### src/rtl/audio_serial_port.sv
// WM8731-class codec serial port: m_clk/b_clk/LR generation, I2S or left-justified
// sample serialiser/deserialiser, and first-word-fall-through DAC/ADC sample FIFOs.

module audio_serial_port #(
  parameter int SAMPLE_W = 16,
  parameter int SLOT_W   = 32,
  parameter int BCLK_DIV = 4,
  parameter int MCLK_DIV = 2,
  parameter int FIFO_AW  = 4
) (
  input  logic                  clk,
  input  logic                  reset,
  input  logic                  enable,
  input  logic                  fmt,
  input  logic                  loopback,
  input  logic                  adcdat,
  output logic                  m_clk,
  output logic                  b_clk,
  output logic                  dac_lr_clk,
  output logic                  adc_lr_clk,
  output logic                  dacdat,
  input  logic [2*SAMPLE_W-1:0] dac_fifo_in,
  input  logic                  wr_dac_fifo,
  output logic                  dac_fifo_full,
  output logic [FIFO_AW:0]      dac_level,
  output logic [2*SAMPLE_W-1:0] adc_fifo_out,
  input  logic                  rd_adc_fifo,
  output logic                  adc_fifo_empty,
  output logic [FIFO_AW:0]      adc_level,
  output logic                  dac_underrun,
  output logic                  adc_overrun,
  input  logic                  clr_flags
);

  localparam int WORD_W     = 2 * SAMPLE_W;
  localparam int FIFO_DEPTH = 2 ** FIFO_AW;
  localparam int DIV_W      = (BCLK_DIV > 1) ? $clog2(BCLK_DIV) : 1;
  localparam int MDIV_W     = (MCLK_DIV > 1) ? $clog2(MCLK_DIV) : 1;
  localparam int SLOT_CW    = $clog2(SLOT_W);
  localparam logic [SAMPLE_W-1:0] MSB_MASK = {1'b1, {(SAMPLE_W-1){1'b0}}};

  typedef enum logic {IDLE, RUN} state_t;

  state_t              state, state_next;
  logic [MDIV_W-1:0]   mclk_cnt;
  logic [DIV_W-1:0]    div_cnt;
  logic [SLOT_CW-1:0]  slot_bit;
  logic [SLOT_CW-1:0]  data_idx;
  logic                lr;
  logic                frame_first, frame_last, bclk_rise;
  logic                fmt_q, loop_q, fmt_eff;
  logic                bit_valid, rx_bit;
  logic                dac_empty, adc_full;
  logic [WORD_W-1:0]   dac_head, tx_word, tx_src;
  logic [SAMPLE_W-1:0] tx_sample, rx_left, rx_right;

  // m_clk runs whenever reset is low, independent of the serialiser state
  always_ff @(posedge clk) begin
    if (reset) begin
      mclk_cnt <= '0;
      m_clk    <= 1'b0;
    end else if (mclk_cnt == MDIV_W'(MCLK_DIV - 1)) begin
      mclk_cnt <= '0;
      m_clk    <= ~m_clk;
    end else begin
      mclk_cnt <= mclk_cnt + 1'b1;
    end
  end

  assign frame_first = (state == RUN) && (div_cnt == '0) && !b_clk &&
                       (slot_bit == '0) && !lr;
  assign frame_last  = (state == RUN) && (div_cnt == DIV_W'(BCLK_DIV - 1)) && b_clk &&
                       (slot_bit == SLOT_CW'(SLOT_W - 1)) && lr;
  assign bclk_rise   = (state == RUN) && (div_cnt == DIV_W'(BCLK_DIV - 1)) && !b_clk;

  always_ff @(posedge clk) begin
    if (reset) state <= IDLE;
    else       state <= state_next;
  end

  always_comb begin
    state_next = state;
    case (state)
      IDLE:    if (enable) state_next = RUN;
      RUN:     if (frame_last && !enable) state_next = IDLE;
      default: state_next = IDLE;
    endcase
  end

  // b_clk, slot position and LR all advance together so LR and data move on b_clk falls
  always_ff @(posedge clk) begin
    if (reset || state != RUN) begin
      div_cnt  <= '0;
      b_clk    <= 1'b0;
      slot_bit <= '0;
      lr       <= 1'b0;
    end else if (div_cnt == DIV_W'(BCLK_DIV - 1)) begin
      div_cnt <= '0;
      b_clk   <= ~b_clk;
      if (b_clk) begin
        if (slot_bit == SLOT_CW'(SLOT_W - 1)) begin
          slot_bit <= '0;
          lr       <= ~lr;
        end else begin
          slot_bit <= slot_bit + 1'b1;
        end
      end
    end else begin
      div_cnt <= div_cnt + 1'b1;
    end
  end

  assign dac_lr_clk = lr;
  assign adc_lr_clk = lr;

  // During the first clk of a frame the popped word and fmt are not yet registered
  assign tx_src    = frame_first ? dac_head : tx_word;
  assign fmt_eff   = frame_first ? fmt : fmt_q;
  assign data_idx  = fmt_eff ? slot_bit : slot_bit - 1'b1;
  assign bit_valid = (state == RUN) && (fmt_eff || slot_bit != '0) &&
                     (data_idx < SLOT_CW'(SAMPLE_W));
  assign tx_sample = lr ? tx_src[SAMPLE_W-1:0] : tx_src[WORD_W-1:SAMPLE_W];
  assign dacdat    = bit_valid && (|(tx_sample & (MSB_MASK >> data_idx)));
  assign rx_bit    = loop_q ? dacdat : adcdat;

  always_ff @(posedge clk) begin
    if (reset) begin
      tx_word  <= '0;
      fmt_q    <= 1'b0;
      loop_q   <= 1'b0;
      rx_left  <= '0;
      rx_right <= '0;
    end else begin
      if (frame_first) begin
        tx_word <= tx_src;
        fmt_q   <= fmt;
        loop_q  <= loopback;
      end
      if (bclk_rise && bit_valid) begin
        if (lr) rx_right <= {rx_right[SAMPLE_W-2:0], rx_bit};
        else    rx_left  <= {rx_left[SAMPLE_W-2:0], rx_bit};
      end
    end
  end

  // Index 0 is the DAC FIFO (fed by the processor), index 1 the ADC FIFO (fed per frame)
  for (genvar f = 0; f < 2; f++) begin : g_fifo
    logic [WORD_W-1:0]  mem [FIFO_DEPTH];
    logic [WORD_W-1:0]  wdata, head;
    logic [FIFO_AW-1:0] wr_ptr, rd_ptr;
    logic [FIFO_AW:0]   level;
    logic               wr, rd, wr_ok, rd_ok, empty, full;

    assign wdata = (f == 0) ? dac_fifo_in : {rx_left, rx_right};
    assign wr    = (f == 0) ? wr_dac_fifo : frame_last;
    assign rd    = (f == 0) ? frame_first : rd_adc_fifo;
    assign empty = (level == '0);
    assign full  = (level == (FIFO_AW+1)'(FIFO_DEPTH));
    assign rd_ok = rd && !empty;
    assign wr_ok = wr && (!full || rd_ok);
    assign head  = empty ? '0 : mem[rd_ptr];

    always_ff @(posedge clk) begin
      if (reset) begin
        wr_ptr <= '0;
        rd_ptr <= '0;
        level  <= '0;
      end else begin
        if (wr_ok) wr_ptr <= wr_ptr + 1'b1;
        if (rd_ok) rd_ptr <= rd_ptr + 1'b1;
        if (wr_ok && !rd_ok)      level <= level + 1'b1;
        else if (rd_ok && !wr_ok) level <= level - 1'b1;
      end
    end

    always_ff @(posedge clk) begin
      if (wr_ok) mem[wr_ptr] <= wdata;
    end
  end

  assign dac_head       = g_fifo[0].head;
  assign dac_empty      = g_fifo[0].empty;
  assign dac_fifo_full  = g_fifo[0].full;
  assign dac_level      = g_fifo[0].level;
  assign adc_fifo_out   = g_fifo[1].head;
  assign adc_fifo_empty = g_fifo[1].empty;
  assign adc_full       = g_fifo[1].full;
  assign adc_level      = g_fifo[1].level;

  // A new error event beats a simultaneous clear
  always_ff @(posedge clk) begin
    if (reset) begin
      dac_underrun <= 1'b0;
      adc_overrun  <= 1'b0;
    end else begin
      if (frame_first && dac_empty)                 dac_underrun <= 1'b1;
      else if (clr_flags)                           dac_underrun <= 1'b0;
      if (frame_last && adc_full && !rd_adc_fifo)   adc_overrun  <= 1'b1;
      else if (clr_flags)                           adc_overrun  <= 1'b0;
    end
  end

endmodule

### config.mk
export PLATFORM = ihp-sg13g2
export DESIGN_NAME = audio_serial_port
export DESIGN_NICKNAME = d
export VERILOG_FILES = /design/src/rtl/audio_serial_port.sv
export SDC_FILE = /design/constraint.sdc
export NUM_CORES = 1
export LEC_CHECK = 0
export BUFFER_PORTS_ARGS = -buffer_cell sg13g2_buf_2
export CAP_MARGIN = 40
export CORE_MARGIN = 25
export CORE_UTILIZATION = 55
export DETAILED_ROUTE_END_ITERATION = 10
export GPL_TIMING_DRIVEN = 0
export PLACE_DENSITY_LB_ADDON = 0.1
export SYNTH_ARGS = -nofsm -noshare
export SYNTH_HDL_FRONTEND = slang
export SYNTH_SLANG_ARGS = --single-unit
### constraint.sdc
create_clock -name clk -period 2.2 [get_ports clk]
set_input_delay 0.22 -clock clk [delete_from_list [all_inputs] [get_ports clk]]
set_output_delay 0.22 -clock clk [all_outputs]
set_load 0.1 [all_outputs]
==> summary.txt, run 1 <==
Cells and area
  • Nets: 5327
  • Commonest cells after routing, fill and taps aside: tiehi, dfrbpq_1, mux2_1
  • Multi-input gate area: 35710 µm²
  • Layout Area Growth over Synthesis: 25.09%
  • Fillers: 7085
  • Most common cell after layout, fill and taps aside: tiehi
  • Share of layout cells above drive strength 1: 13.94%
  • Fin util: 69.57%
  • FF+latch area: 55760 µm²

Pwr
  • Clock Power Share: 37.0%
  • VDD IR max: 8.611 mV
  • Power Density: 453.8 nW/µm²
  • Int Power: 45.63 mW
  • Comb power frac: 8.7%
  • Sw frac: 17.04%
  • Reg power frac: 54.2%
  • Net Switching: 9.369 mW
  • Leakage power: 4337 nW

STA
  • Clock skew: 0.01083 ns
  • Final worst setup slack: -0.2636 ns
  • FMAX: 0.4059 GHz
  • Least-Margin Pin Slew: 0.3764 ns
  • Worst hold slack: 0.08591 ns
  • RSZ-0062 raised after global routing: yes
  • Max-fanout violation count: 1
  • Final period util: 112.0%
  • Slew HR: 84.99%
  • Fin crit period: 2.464 ns
  • Final hold violation count: 0
  • Fin. max-slew vios: 0
  • Setup TNS: -0.5749 ns
  • Final setup viols: 3

Detailed routing
  • First drt pass iteration count: 6
  • DRT Wirelength: 208.0 mm
  • Residual DRC: 0
  • Vias per inst: 6.133
  • DR WL/cell: 39.24 µm
  • Vias: 32513
  • Initial DRC count: 1956
  • Antenna Violating Nets Remaining: 0

Critical path
  • Critical path type: register to register
  • Slowest stage cell, crit path: or4_1
  • Cell family with most CP delay: buffers and inverters
  • Crit path arrival time: 2.76 ns
  • Crit-path most repeated cell: buf_1
  • CP Data Required Time: 2.49 ns
  • Max incr delay on CP: 0.24 ns
  • WP buf/inv: 22
  • CP endpoint kind: register
  • Worst Setup Start Kind: register
  • Crit Path Max Fanout: 7

Floorplan
  • Row count: 110
  • Die ar.: 220700 µm²
  • Starting density of the core: 55.61%
  • I/O Pins: 92
  • Tap Count: 0
  • Die outline width: 469.7 µm
  • Placeable Area: 174200 µm²
  • Die Y: 469.7 µm

Outcome
  • Outcome: finished, violations left
  • Failing checks: max-fanout violations, negative setup slack

Synth
  • Seq/Total Area, Yosys: 57.53%
  • Yosys warns: 1
  • #FFs+latches synth: 1138
  • Mapped Cells: 3520
  • Mapped Avg Cell Area: 27.53 µm²
  • Synthesized cell area: 96900 µm²
  • Unique masters post-synth: 38

Clock tree
  • CTS clk-pin slew, worst paths: 0.02 ns
  • CTS Buffer Depth: 4
  • CTS sink cnt: 1138
  • CTS buffer count: 192
  • Root Driver: buf_16
  • H-tree depth: 5
  • Worst skew pair latency: 0.42 ns
  • CTS tree: done

Min path
  • Hold Path Class: input port to register

Global route
  • First-pass GRT wire length: 294.5 mm
  • GRT overflow: 0
  • Largest net degree at the start of global routing: 17
  • Overall Global Routing Usage: 11.92%
  • Initial antenna violation count: 3
  • Vias in the first global route: 34420

Job
  • Max Cap Viol: 0

Placement
  • RD Place Congestion: 0.4738
  • Hpwl dp: 157.7 mm
  • Port-buffer cells: 56
[logic make-up after synthesis]
kind of cell | count (synthesis) | share of synthesized area, %
xor gates and xnor gates | 32 | 0.4794
other | 1 | 0.007490
AOI/OAI and AO/OA | 172 | 1.753
muxes | 1325 | 30.91
buffers and inverters | 443 | 5.724
and+or+nand+nor | 409 | 3.593
DFF | 1138 | 57.53
[per-layer routing]
| metal | vias to the layer above | wire, µm | track usage [%] |
|---|---|---|---|
| Metal4 | 16 | 6793 | 0.5010 |
| Metal3 | 683 | 89490 | 18.77 |
| Metal2 | 15364 | 111700 | 29.46 |
| Metal5 | - | 51 | 0 |
| Metal1 | 16450 | - | - |
[final timing paths]
kind,from,to,slack (ns),cells after the start
worst max-delay path,slot_bit[4]$_SDFFE_PP0P_,tx_word[7]$_SDFFE_PP0P_,-0.26,27
worst min-delay path,dac_fifo_in[9],g_fifo[0].mem[3][9]$_DFFE_PP_,0.09,2
worst max register to register,slot_bit[4]$_SDFFE_PP0P_,tx_word[7]$_SDFFE_PP0P_,-0.26,27
worst min register to register,g_fifo[1].mem[0][0]$_DFFE_PP_,g_fifo[1].mem[0][0]$_DFFE_PP_,0.29,2
[stage by stage]
| stage | cell area [µm²] | total power [mW] | worst slack, ns | cells |
|---|---|---|---|---|
| after floorplan | 105200 | 33.02 | -0.09763 | 4657 |
| after global placement | 105700 | 34.19 | -0.4577 | 4713 |
| after detailed placement | 107800 | 34.43 | -1.987 | 5014 |
| after CTS | 119800 | 54.86 | -0.3757 | 5273 |
| after global routing | 121200 | 56.15 | -0.4617 | 5300 |
| final | 121200 | 55.00 | -0.2636 | 5301 |
[Yosys cell counts, drive strengths merged]
cell    number  area, µm²
or4          3      43.55
or3          3      38.10
tiehi        1      7.258
inv         18      97.98
nand4       10      108.9
or2          4      36.29
and2        52      471.7
xnor2       17      246.8
mux4       296      11280
nor4        10      130.6
nor2        92      682.2
and3         4      50.80
nand3       26      235.9
nor2b       31      292.1
o21ai       39      353.8
nand2      129      939.9
a21o         6      76.20
buf        425       5449
a22oi       47      509.9
a21oi       75      685.8
nand2b      20      181.4
mux2      1029      18670
nor3        18      177.8
and4         2      29.03
xor2        15      217.7
nand3b       5      63.50
a221oi       5      72.58
dfrbpq    1138      55750
[what timing repair did]
action	in CTS	in global routing
setup endpoints to repair	948	823
hold buffers	16	0
setup buffers	51	32
endpoints found under the hold margin	37	0
gates resized for setup	434	180
pin swaps	27	22
[layout make-up]
cell class	count	area share, %
diodes	1	0.004491
plain buffers	412	4.901
clock buffers	208	7.784
inverters	18	0.08682
multi-input cells	1938	29.46
flip-flops and latches	1138	46.01
tie cells	1138	6.814
repair buffers	448	4.943
[worst reg2reg max path, stage delays in order, from the launching register on]
cell,delay [ns]
dfrbpq_1,0.17
buf_4,0.08
or4_1,0.23
or4_1,0.24
buf_8,0.10
buf_16,0.07
buf_16,0.07
buf_16,0.07
and2_1,0.08
buf_1,0.07
buf_1,0.06
buf_1,0.07
buf_1,0.06
buf_1,0.06
buf_1,0.07
buf_1,0.06
buf_1,0.06
buf_1,0.07
buf_1,0.07
buf_1,0.06
buf_1,0.07
buf_1,0.07
buf_1,0.06
buf_1,0.07
buf_2,0.08
buf_2,0.08
a21oi_2,0.05
nor2_1,0.03
[state kept, by name, summed over array words and instances, names as in the netlist, 2 cells and up, named ones only]
register,flops
g_fifo.rd_ptr,8
tx_word,32
slot_bit,5
div_cnt,2
g_fifo.mem,1024
rx_left,16
g_fifo.wr_ptr,8
adc_level,5
rx_right,16
dac_level,5
[power by group through the flow]
stage | clock, mW | combinational, mW | sequential [mW]
3_5_place_dp | 0 | 4.39 | 30.0
5_1_grt | 21.1 | 5.11 | 29.9
6_report | 20.4 | 4.79 | 29.8
4_1_cts | 20.4 | 4.65 | 29.8
2_1_floorplan | 0 | 2.97 | 30.0
3_3_place_gp | 0 | 4.18 | 30.0
(Power assumes the default switching activity.)
==> inputs of run 2 (changes only) <==
--- a/config.mk
+++ b/config.mk
@@ -5,11 +5,11 @@
 export SDC_FILE = /design/constraint.sdc
 export NUM_CORES = 1
 export LEC_CHECK = 0
-export BUFFER_PORTS_ARGS = -buffer_cell sg13g2_buf_2
 export CAP_MARGIN = 40
 export CORE_MARGIN = 25
 export CORE_UTILIZATION = 55
 export DETAILED_ROUTE_END_ITERATION = 10
+export DONT_BUFFER_PORTS = 1
 export GPL_TIMING_DRIVEN = 0
 export PLACE_DENSITY_LB_ADDON = 0.1
 export SYNTH_ARGS = -nofsm -noshare
==> run 2 against run 1 <==
Compared with the run above:
- the flow still finishes with violations (max-fanout violations, negative setup slack)
- sequential power is essentially flat
- clock power about the same
- sequential cell count did not move
- register-to-register slack got worse by 0.22 ns
- largest power group unchanged
- largest cell class unchanged
==> summary.txt, run 2 (synthesis results as in run 1) <==
Global route
  • First-pass GRT wire length: 297.5 mm (+1.0%)
  • Vias in the first global route: 34511 (+0.26%)
  • Initial antenna violation count: 8 (+5)
  • GRT overflow: 0 (unchanged)
  • Overall Global Routing Usage: 12.00% (+0.078 points)
  • Largest net degree at the start of global routing: 17 (unchanged)

STA
  • Final period util: 122.1% (+10 points)
  • Final hold violation count: 0 (unchanged)
  • Final setup viols: 563 (+560)
  • Slew HR: 78.46% (-6.5 points)
  • RSZ-0062 raised after global routing: yes
  • Final worst setup slack: -0.4854 ns (-0.2218 ns)
  • FMAX: 0.3724 GHz (-8.3%)
  • Least-Margin Pin Slew: 0.5402 ns (+0.1639 ns)
  • Fin. max-slew vios: 0 (unchanged)
  • Max-fanout violation count: 1 (unchanged)
  • Clock skew: 0.01071 ns (-0.0001267 ns)
  • Fin crit period: 2.685 ns (+0.2218 ns)

Cells and area
  • Layout Area Growth over Synthesis: 26.42%
  • Most flop-heavy register: g_fifo.mem
  • Antenna Cells: 0 (-1)
  • Commonest cells after routing, fill and taps aside: tiehi, dfrbpq_1, mux2_1
  • Largest register FFs: 1024 (unchanged)
  • Share of layout cells above drive strength 1: 14.30% (+0.35 points)
  • Fin area: 122500 µm² (+1.1%)
  • Most common cell after layout, fill and taps aside: tiehi
  • FF+latch area: 55780 µm² (about the same)
  • Largest registers: g_fifo.mem x1024, tx_word x32
  • Nets: 5315 (-0.23%)
  • Fillers: 6845 (-3.4%)
  • Multi-input gate area: 35920 µm² (+0.59%)

Clock tree
  • CTS clk-pin slew, worst paths: 0.03 ns (about the same)
  • Root Driver: buf_16
  • CTS sink cnt: 1138 (unchanged)
  • CTS buffer count: 192 (unchanged)
  • H-tree depth: 5 (unchanged)
  • Worst skew pair latency: 0.42 ns (about the same)
  • CTS tree: done
  • CTS Buffer Depth: 4 (unchanged)

Pwr
  • Leakage power: 4331 nW (-0.14%)
  • Power Density: 449.7 nW/µm² (-0.89%)
  • Total power: 55.09 mW (+0.17%)
  • VDD IR max: 6.702 mV (-22%)

Floorplan
  • Die outline width: 469.7 µm (unchanged)
  • Row count: 110 (unchanged)
  • Die ar.: 220700 µm² (unchanged)
  • Tap Count: 0 (unchanged)
  • I/O Pins: 92 (unchanged)
  • Die Y: 469.7 µm (unchanged)
  • Starting density of the core: 55.61% (unchanged)
  • Placeable Area: 174200 µm² (unchanged)

Critical path
  • Crit Reg-Reg Endpoint: tx_word[7]$_SDFFE_PP0P_
  • Critical path type: register to register
  • CP endpoint kind: register
  • Worst R2R Start: adc_lr_clk$_SDFFE_PP0P_
  • Worst Setup Start Kind: register
  • Cell family with most CP delay: buffers and inverters
  • Slowest stage cell, crit path: dfrbpq_2
  • WP buf/inv: 22 (unchanged)
  • Crit Path Max Fanout: 7 (unchanged)
  • Crit-path most repeated cell: buf_1
  • Reg2Reg Setup Slack: -0.49 ns (-0.22 ns)
  • Max incr delay on CP: 0.33 ns (+0.09 ns)
  • CP Data Required Time: 2.49 ns (about the same)
  • Crit path arrival time: 2.98 ns (+0.22 ns)
  • Reg2Reg Depth: 27 (unchanged)

Outcome
  • Outcome: finished, violations left
  • Failing checks: max-fanout violations, negative setup slack

Placement
  • Instance area after placement: 107300 µm² (-0.47%)
  • Hpwl dp: 157.5 mm (about the same)
  • DP Worst Slack: -1.851 ns (+0.1367 ns)
  • RD Place Congestion: 0.4761 (+0.49%)
  • Port-buffer cells: 0 (-100%)

Job
  • Max Cap Viol: 0 (unchanged)

Detailed routing
  • Initial DRC count: 1917 (-2.0%)
  • Vias: 32560 (+0.14%)
  • Metal3 WL: 90.34 mm (+0.95%)
  • DR WL/cell: 39.64 µm (+1.0%)
  • Residual DRC: 0 (unchanged)
  • First drt pass iteration count: 5 (-1)
  • Antenna Violating Nets Remaining: 0 (unchanged)
  • Routed wl Metal4: 5.857 mm (-14%)
  • DRT Wirelength: 209.6 mm (+0.77%)
  • WL Metal2: 113.3 mm (+1.5%)
  • Vias per inst: 6.157 (+0.39%)

Min path
  • Worst Hold Launch: dac_fifo_in[28]
  • Hold Path End: g_fifo[0].mem[7][28]$_DFFE_PP_
  • Hold Path Class: input port to register
  • Worst hold stages: 2 (unchanged)
==> run 2: repair_timing <==
action	4_1_cts	5_1_grt
setup buffers	76	48
endpoints found under the setup margin	1129	1096
pin swaps	29	29
cloned	0	0
hold buffers	22	2
hold endpoints to repair	72	7
gates resized for setup	502	250
==> run 2: routing by layer <==
layer	global-route usage [%]	part of all wire [%]
Metal5	0	0.049
Metal3	18.96	43
Metal2	29.63	54
Metal4	0.4431	2.8
==> run 2: cell type report <==
cell class	instances	area share, %
clock buffers	208	7.702
inverters	18	0.1081
flip-flops and latches	1138	45.53
plain buffers	414	5.146
tie cells	1138	6.742
repair buffers	434	5.448
multi-input cells	1938	29.32
==> run 2: worst max path at each step <==
| stage | startpoint | endpoint | cells after the start |
|---|---|---|---|
| 6_report | adc_lr_clk$_SDFFE_PP0P_ | tx_word[7]$_SDFFE_PP0P_ | 27 |
| 5_1_grt | adc_lr_clk$_SDFFE_PP0P_ | dacdat | 13 |
| 4_1_cts | adc_lr_clk$_SDFFE_PP0P_ | dacdat | 15 |
| 3_5_place_dp | register | tx_word[6]$_SDFFE_PP0P_ | 14 |
| 3_3_place_gp | adc_level[1]$_SDFFE_PP0P_ | adc_fifo_out[4] | 7 |
| 2_1_floorplan | adc_level[0]$_SDFFE_PP0P_ | adc_fifo_out[10] | 7 |
==> run 2: power breakdown <==
group          switching [mW]  internal [mW]
combinational            2.20           2.47
sequential              0.588           29.5
clock                    6.63           13.7
==> run 2: per-stage QoR <==
| stage | hold WS (ns) | std cells | util (%) | setup TNS [ns] |
|---|---|---|---|---|
| 6_report | 0.08729 | 5288 | 70.31 | -61.06 |
| 5_1_grt | 0.002600 | 5288 | 70.31 | -147.80 |
| 4_1_cts | 0.002054 | 5244 | 69.25 | -219.82 |
| 3_5_place_dp | 0.2772 | 4958 | 61.60 | -567.95 |
| 2_1_floorplan | 0.2419 | 4657 | - | -0.4881 |
| 3_3_place_gp | 0.2559 | 4657 | 60.35 | -129.54 |
==> inputs of run 3 (changes only) <==
--- a/config.mk
+++ b/config.mk
@@ -11,7 +11,7 @@
 export DETAILED_ROUTE_END_ITERATION = 10
 export DONT_BUFFER_PORTS = 1
 export GPL_TIMING_DRIVEN = 0
-export PLACE_DENSITY_LB_ADDON = 0.1
+export PLACE_DENSITY_LB_ADDON = 0.2
 export SYNTH_ARGS = -nofsm -noshare
 export SYNTH_HDL_FRONTEND = slang
 export SYNTH_SLANG_ARGS = --single-unit
==> run 3 against run 2 <==
Compared with the run above:
- the flow still finishes with violations (max-fanout violations, negative setup slack)
- first-iteration DRC count grew 7.4%
- non-clock buffer count shrank 12
- critical path depth shrank 13
- hold slack lost 0.0060 ns
- sequential cell count is the same
- cell count shrank 0.23%
- global-route usage is essentially flat
- clock-buffer cell count is the same
- power shrank 0.23%
- sequential share of layout area shrank 0.22 points
- register-to-register slack gained 0.02 ns
- critical path type is now register to output pin
- largest cell class unchanged
- highest routed layer unchanged
==> summary.txt, run 3 (synthesis results as in run 1) <==
Global route
  • Overall Global Routing Usage: 12.05% (+0.049 points)
  • Vias in the first global route: 34590 (+0.23%)
  • First-pass GRT wire length: 298.7 mm (+0.38%)
  • Initial antenna violation count: 5 (-3)
  • GRT overflow: 0 (unchanged)
  • Largest net degree at the start of global routing: 17 (unchanged)

Floorplan
  • Die ar.: 220700 µm² (unchanged)
  • I/O Pins: 92 (unchanged)
  • Placeable Area: 174200 µm² (unchanged)
  • Tap Count: 0 (unchanged)
  • Die Y: 469.7 µm (unchanged)
  • Die outline width: 469.7 µm (unchanged)
  • Row count: 110 (unchanged)
  • Starting density of the core: 55.61% (unchanged)

STA
  • Fin crit period: 2.668 ns (-0.01695 ns)
  • Final worst setup slack: -0.4684 ns (+0.01695 ns)
  • Final period util: 121.3% (-0.77 points)
  • Final setup viols: 884 (+57%)
  • Final hold violation count: 0 (unchanged)
  • Max-fanout violation count: 1 (unchanged)
  • Clock skew: 0.009598 ns (-0.001109 ns)
  • Fin. max-slew vios: 0 (unchanged)
  • Slew HR: 78.10% (-0.35 points)
  • RSZ-0062 raised after global routing: yes
  • Least-Margin Pin Slew: 0.5490 ns (+0.008797 ns)
  • FMAX: 0.3748 GHz (+0.64%)

Detailed routing
  • Antenna Violating Nets Remaining: 0 (unchanged)
  • First drt pass iteration count: 6 (+1)
  • Residual DRC: 0 (unchanged)
  • DR WL/cell: 40.12 µm (+1.2%)
  • DRT Wirelength: 211.7 mm (+0.98%)
  • Vias: 32955 (+1.2%)
  • Initial DRC count: 2059 (+7.4%)
  • Vias per inst: 6.246 (+1.4%)

Placement
  • Placed Instances: 4958 (unchanged)
  • Hpwl dp: 156.7 mm (-0.53%)
  • DP Worst Slack: -1.894 ns (-0.04328 ns)
  • RD Place Congestion: 0.4766 (+0.11%)
  • Port-buffer cells: 0 (unchanged)

Critical path
  • Crit Path Max Fanout: 7 (unchanged)
  • Crit path launch: adc_lr_clk$_SDFFE_PP0P_
  • Worst path cell trace: buf_8 -> or4_1 -> or4_1 -> buf_8 -> buf_16 -> buf_16 -> buf_16 -> buf_1 -> and2_1 -> a221oi_1 -> a21oi_1 -> a22oi_1 -> buf_8 -> inv_16
  • Worst Setup Start Kind: register
  • CP endpoint kind: output pin
  • Critical path type: register to output pin
  • Worst R2R Start: adc_lr_clk$_SDFFE_PP0P_
  • Reg2Reg Setup Slack: -0.47 ns (+0.02 ns)
  • Max incr delay on CP: 0.34 ns (about the same)
  • CP Data Required Time: 1.98 ns (-0.51 ns)
  • Slowest stage cell, crit path: dfrbpq_2
  • Crit Reg-Reg Endpoint: tx_word[7]$_SDFFE_PP0P_
  • Critical path capture point: dacdat
  • Reg2Reg Depth: 25 (-7.4%)
  • Crit path arrival time: 2.45 ns (-0.53 ns)

Cells and area
  • Finished Layout Cells: 5276 (-0.23%)
  • Largest register FFs: 1024 (unchanged)
  • Nets: 5303 (-0.23%)
  • Share of layout cells above drive strength 1: 14.01% (-0.29 points)
  • Most flop-heavy register: g_fifo.mem
  • Largest registers: g_fifo.mem x1024, tx_word x32
  • Fillers: 6692 (-2.2%)
  • Commonest cells after routing, fill and taps aside: tiehi, dfrbpq_1, mux2_1
  • Most common cell after layout, fill and taps aside: tiehi
  • Antenna Cells: 0 (unchanged)
  • Layout Area Growth over Synthesis: 27.03%

Pwr
  • Leakage power: 4336 nW (+0.12%)
  • VDD IR max: 10.69 mV (+60%)
  • Power Density: 446.5 nW/µm² (-0.71%)

Clock tree
  • CTS clk-pin slew, worst paths: 0.02 ns (about the same)
  • CTS sink cnt: 1138 (unchanged)
  • Worst skew pair latency: 0.42 ns (about the same)
  • H-tree depth: 5 (unchanged)
  • Root Driver: buf_16
  • CTS tree: done
  • CTS buffer count: 192 (unchanged)
  • CTS Buffer Depth: 4 (unchanged)

Job
  • Max Cap Viol: 0 (unchanged)

Min path
  • Hold Path Class: input port to register

Outcome
  • Failing checks: max-fanout violations, negative setup slack
  • Outcome: finished, violations left
[run 3: timing repair]
action,CTS,global route
pin swaps,24,24
endpoints found under the hold margin,22,0
resized for setup,567,220
setup buffers,68,54
endpoints found under the setup margin,1140,969
hold buffers,10,0
[run 3: layout make-up]
type                            instances  area [µm²]  area share, %
Inverter                               18       132.5         0.1076
Clock buffer                          208        9435          7.665
Buffer                                414        6437          5.230
Tie cell                             1138        8259          6.710
Multi-Input combinational cell       1938       35830          29.11
Timing Repair Buffer                  422        7220          5.865
Sequential cell                      1138       55770          45.31
[run 3: stage by stage]
step / instance area, µm² / hold slack, ns / setup TNS [ns] / utilization [%] / total power, mW
after floorplan: 105200 / 0.2419 / -0.4881 / - / 33.02
after global placement: 105200 / 0.2561 / -219.72 / 60.35 / 34.12
after detailed placement: 107300 / 0.2642 / -669.30 / 61.60 / 34.34
after CTS: 120900 / 0.001632 / -121.03 / 69.38 / 54.87
after global routing: 123100 / 0.008787 / -219.42 / 70.64 / 56.08
final: 123100 / 0.08133 / -115.14 / 70.64 / 54.96
[run 3: where the power goes]
group	total [mW]	internal (mW)	switching (mW)
combinational	4.61	2.43	2.18
clock	20.3	13.7	6.59
sequential	30.0	29.5	0.563
[run 3: worst min-delay path by stage]
| stage | startpoint | to | slack (ns) | cells past startpoint |
|---|---|---|---|---|
| 4_1_cts | dac_fifo_in[24] | g_fifo[0].mem[2][24]$_DFFE_PP_ | 0.002 | 2 |
| 2_1_floorplan | mclk_cnt$_SDFF_PP0_ | mclk_cnt$_SDFF_PP0_ | 0.24 | 1 |
| 6_report | dac_fifo_in[24] | g_fifo[0].mem[2][24]$_DFFE_PP_ | 0.08 | 2 |
| 3_5_place_dp | mclk_cnt$_SDFF_PP0_ | mclk_cnt$_SDFF_PP0_ | 0.26 | 1 |
| 5_1_grt | dac_fifo_in[2] | g_fifo[0].mem[7][2]$_DFFE_PP_ | 0.009 | 2 |
| 3_3_place_gp | mclk_cnt$_SDFF_PP0_ | mclk_cnt$_SDFF_PP0_ | 0.26 | 1 |
[run 3: routing by layer]
layer   vias up  wire (µm)  global-route usage [%]
Metal5        -        183                       0
Metal4       29       8955                  0.7310
Metal3      871      90160                   18.92
Metal2    15652     112400                   29.62
Metal1    16403          -                       -
[run 3: critical path, delay by kind of cell, from the launching register on]
family / cells / cell delay, ns
buf+inv: 8 / 0.71
compound gates: 3 / 0.40
flops: 1 / 0.34
simple gates: 3 / 0.58
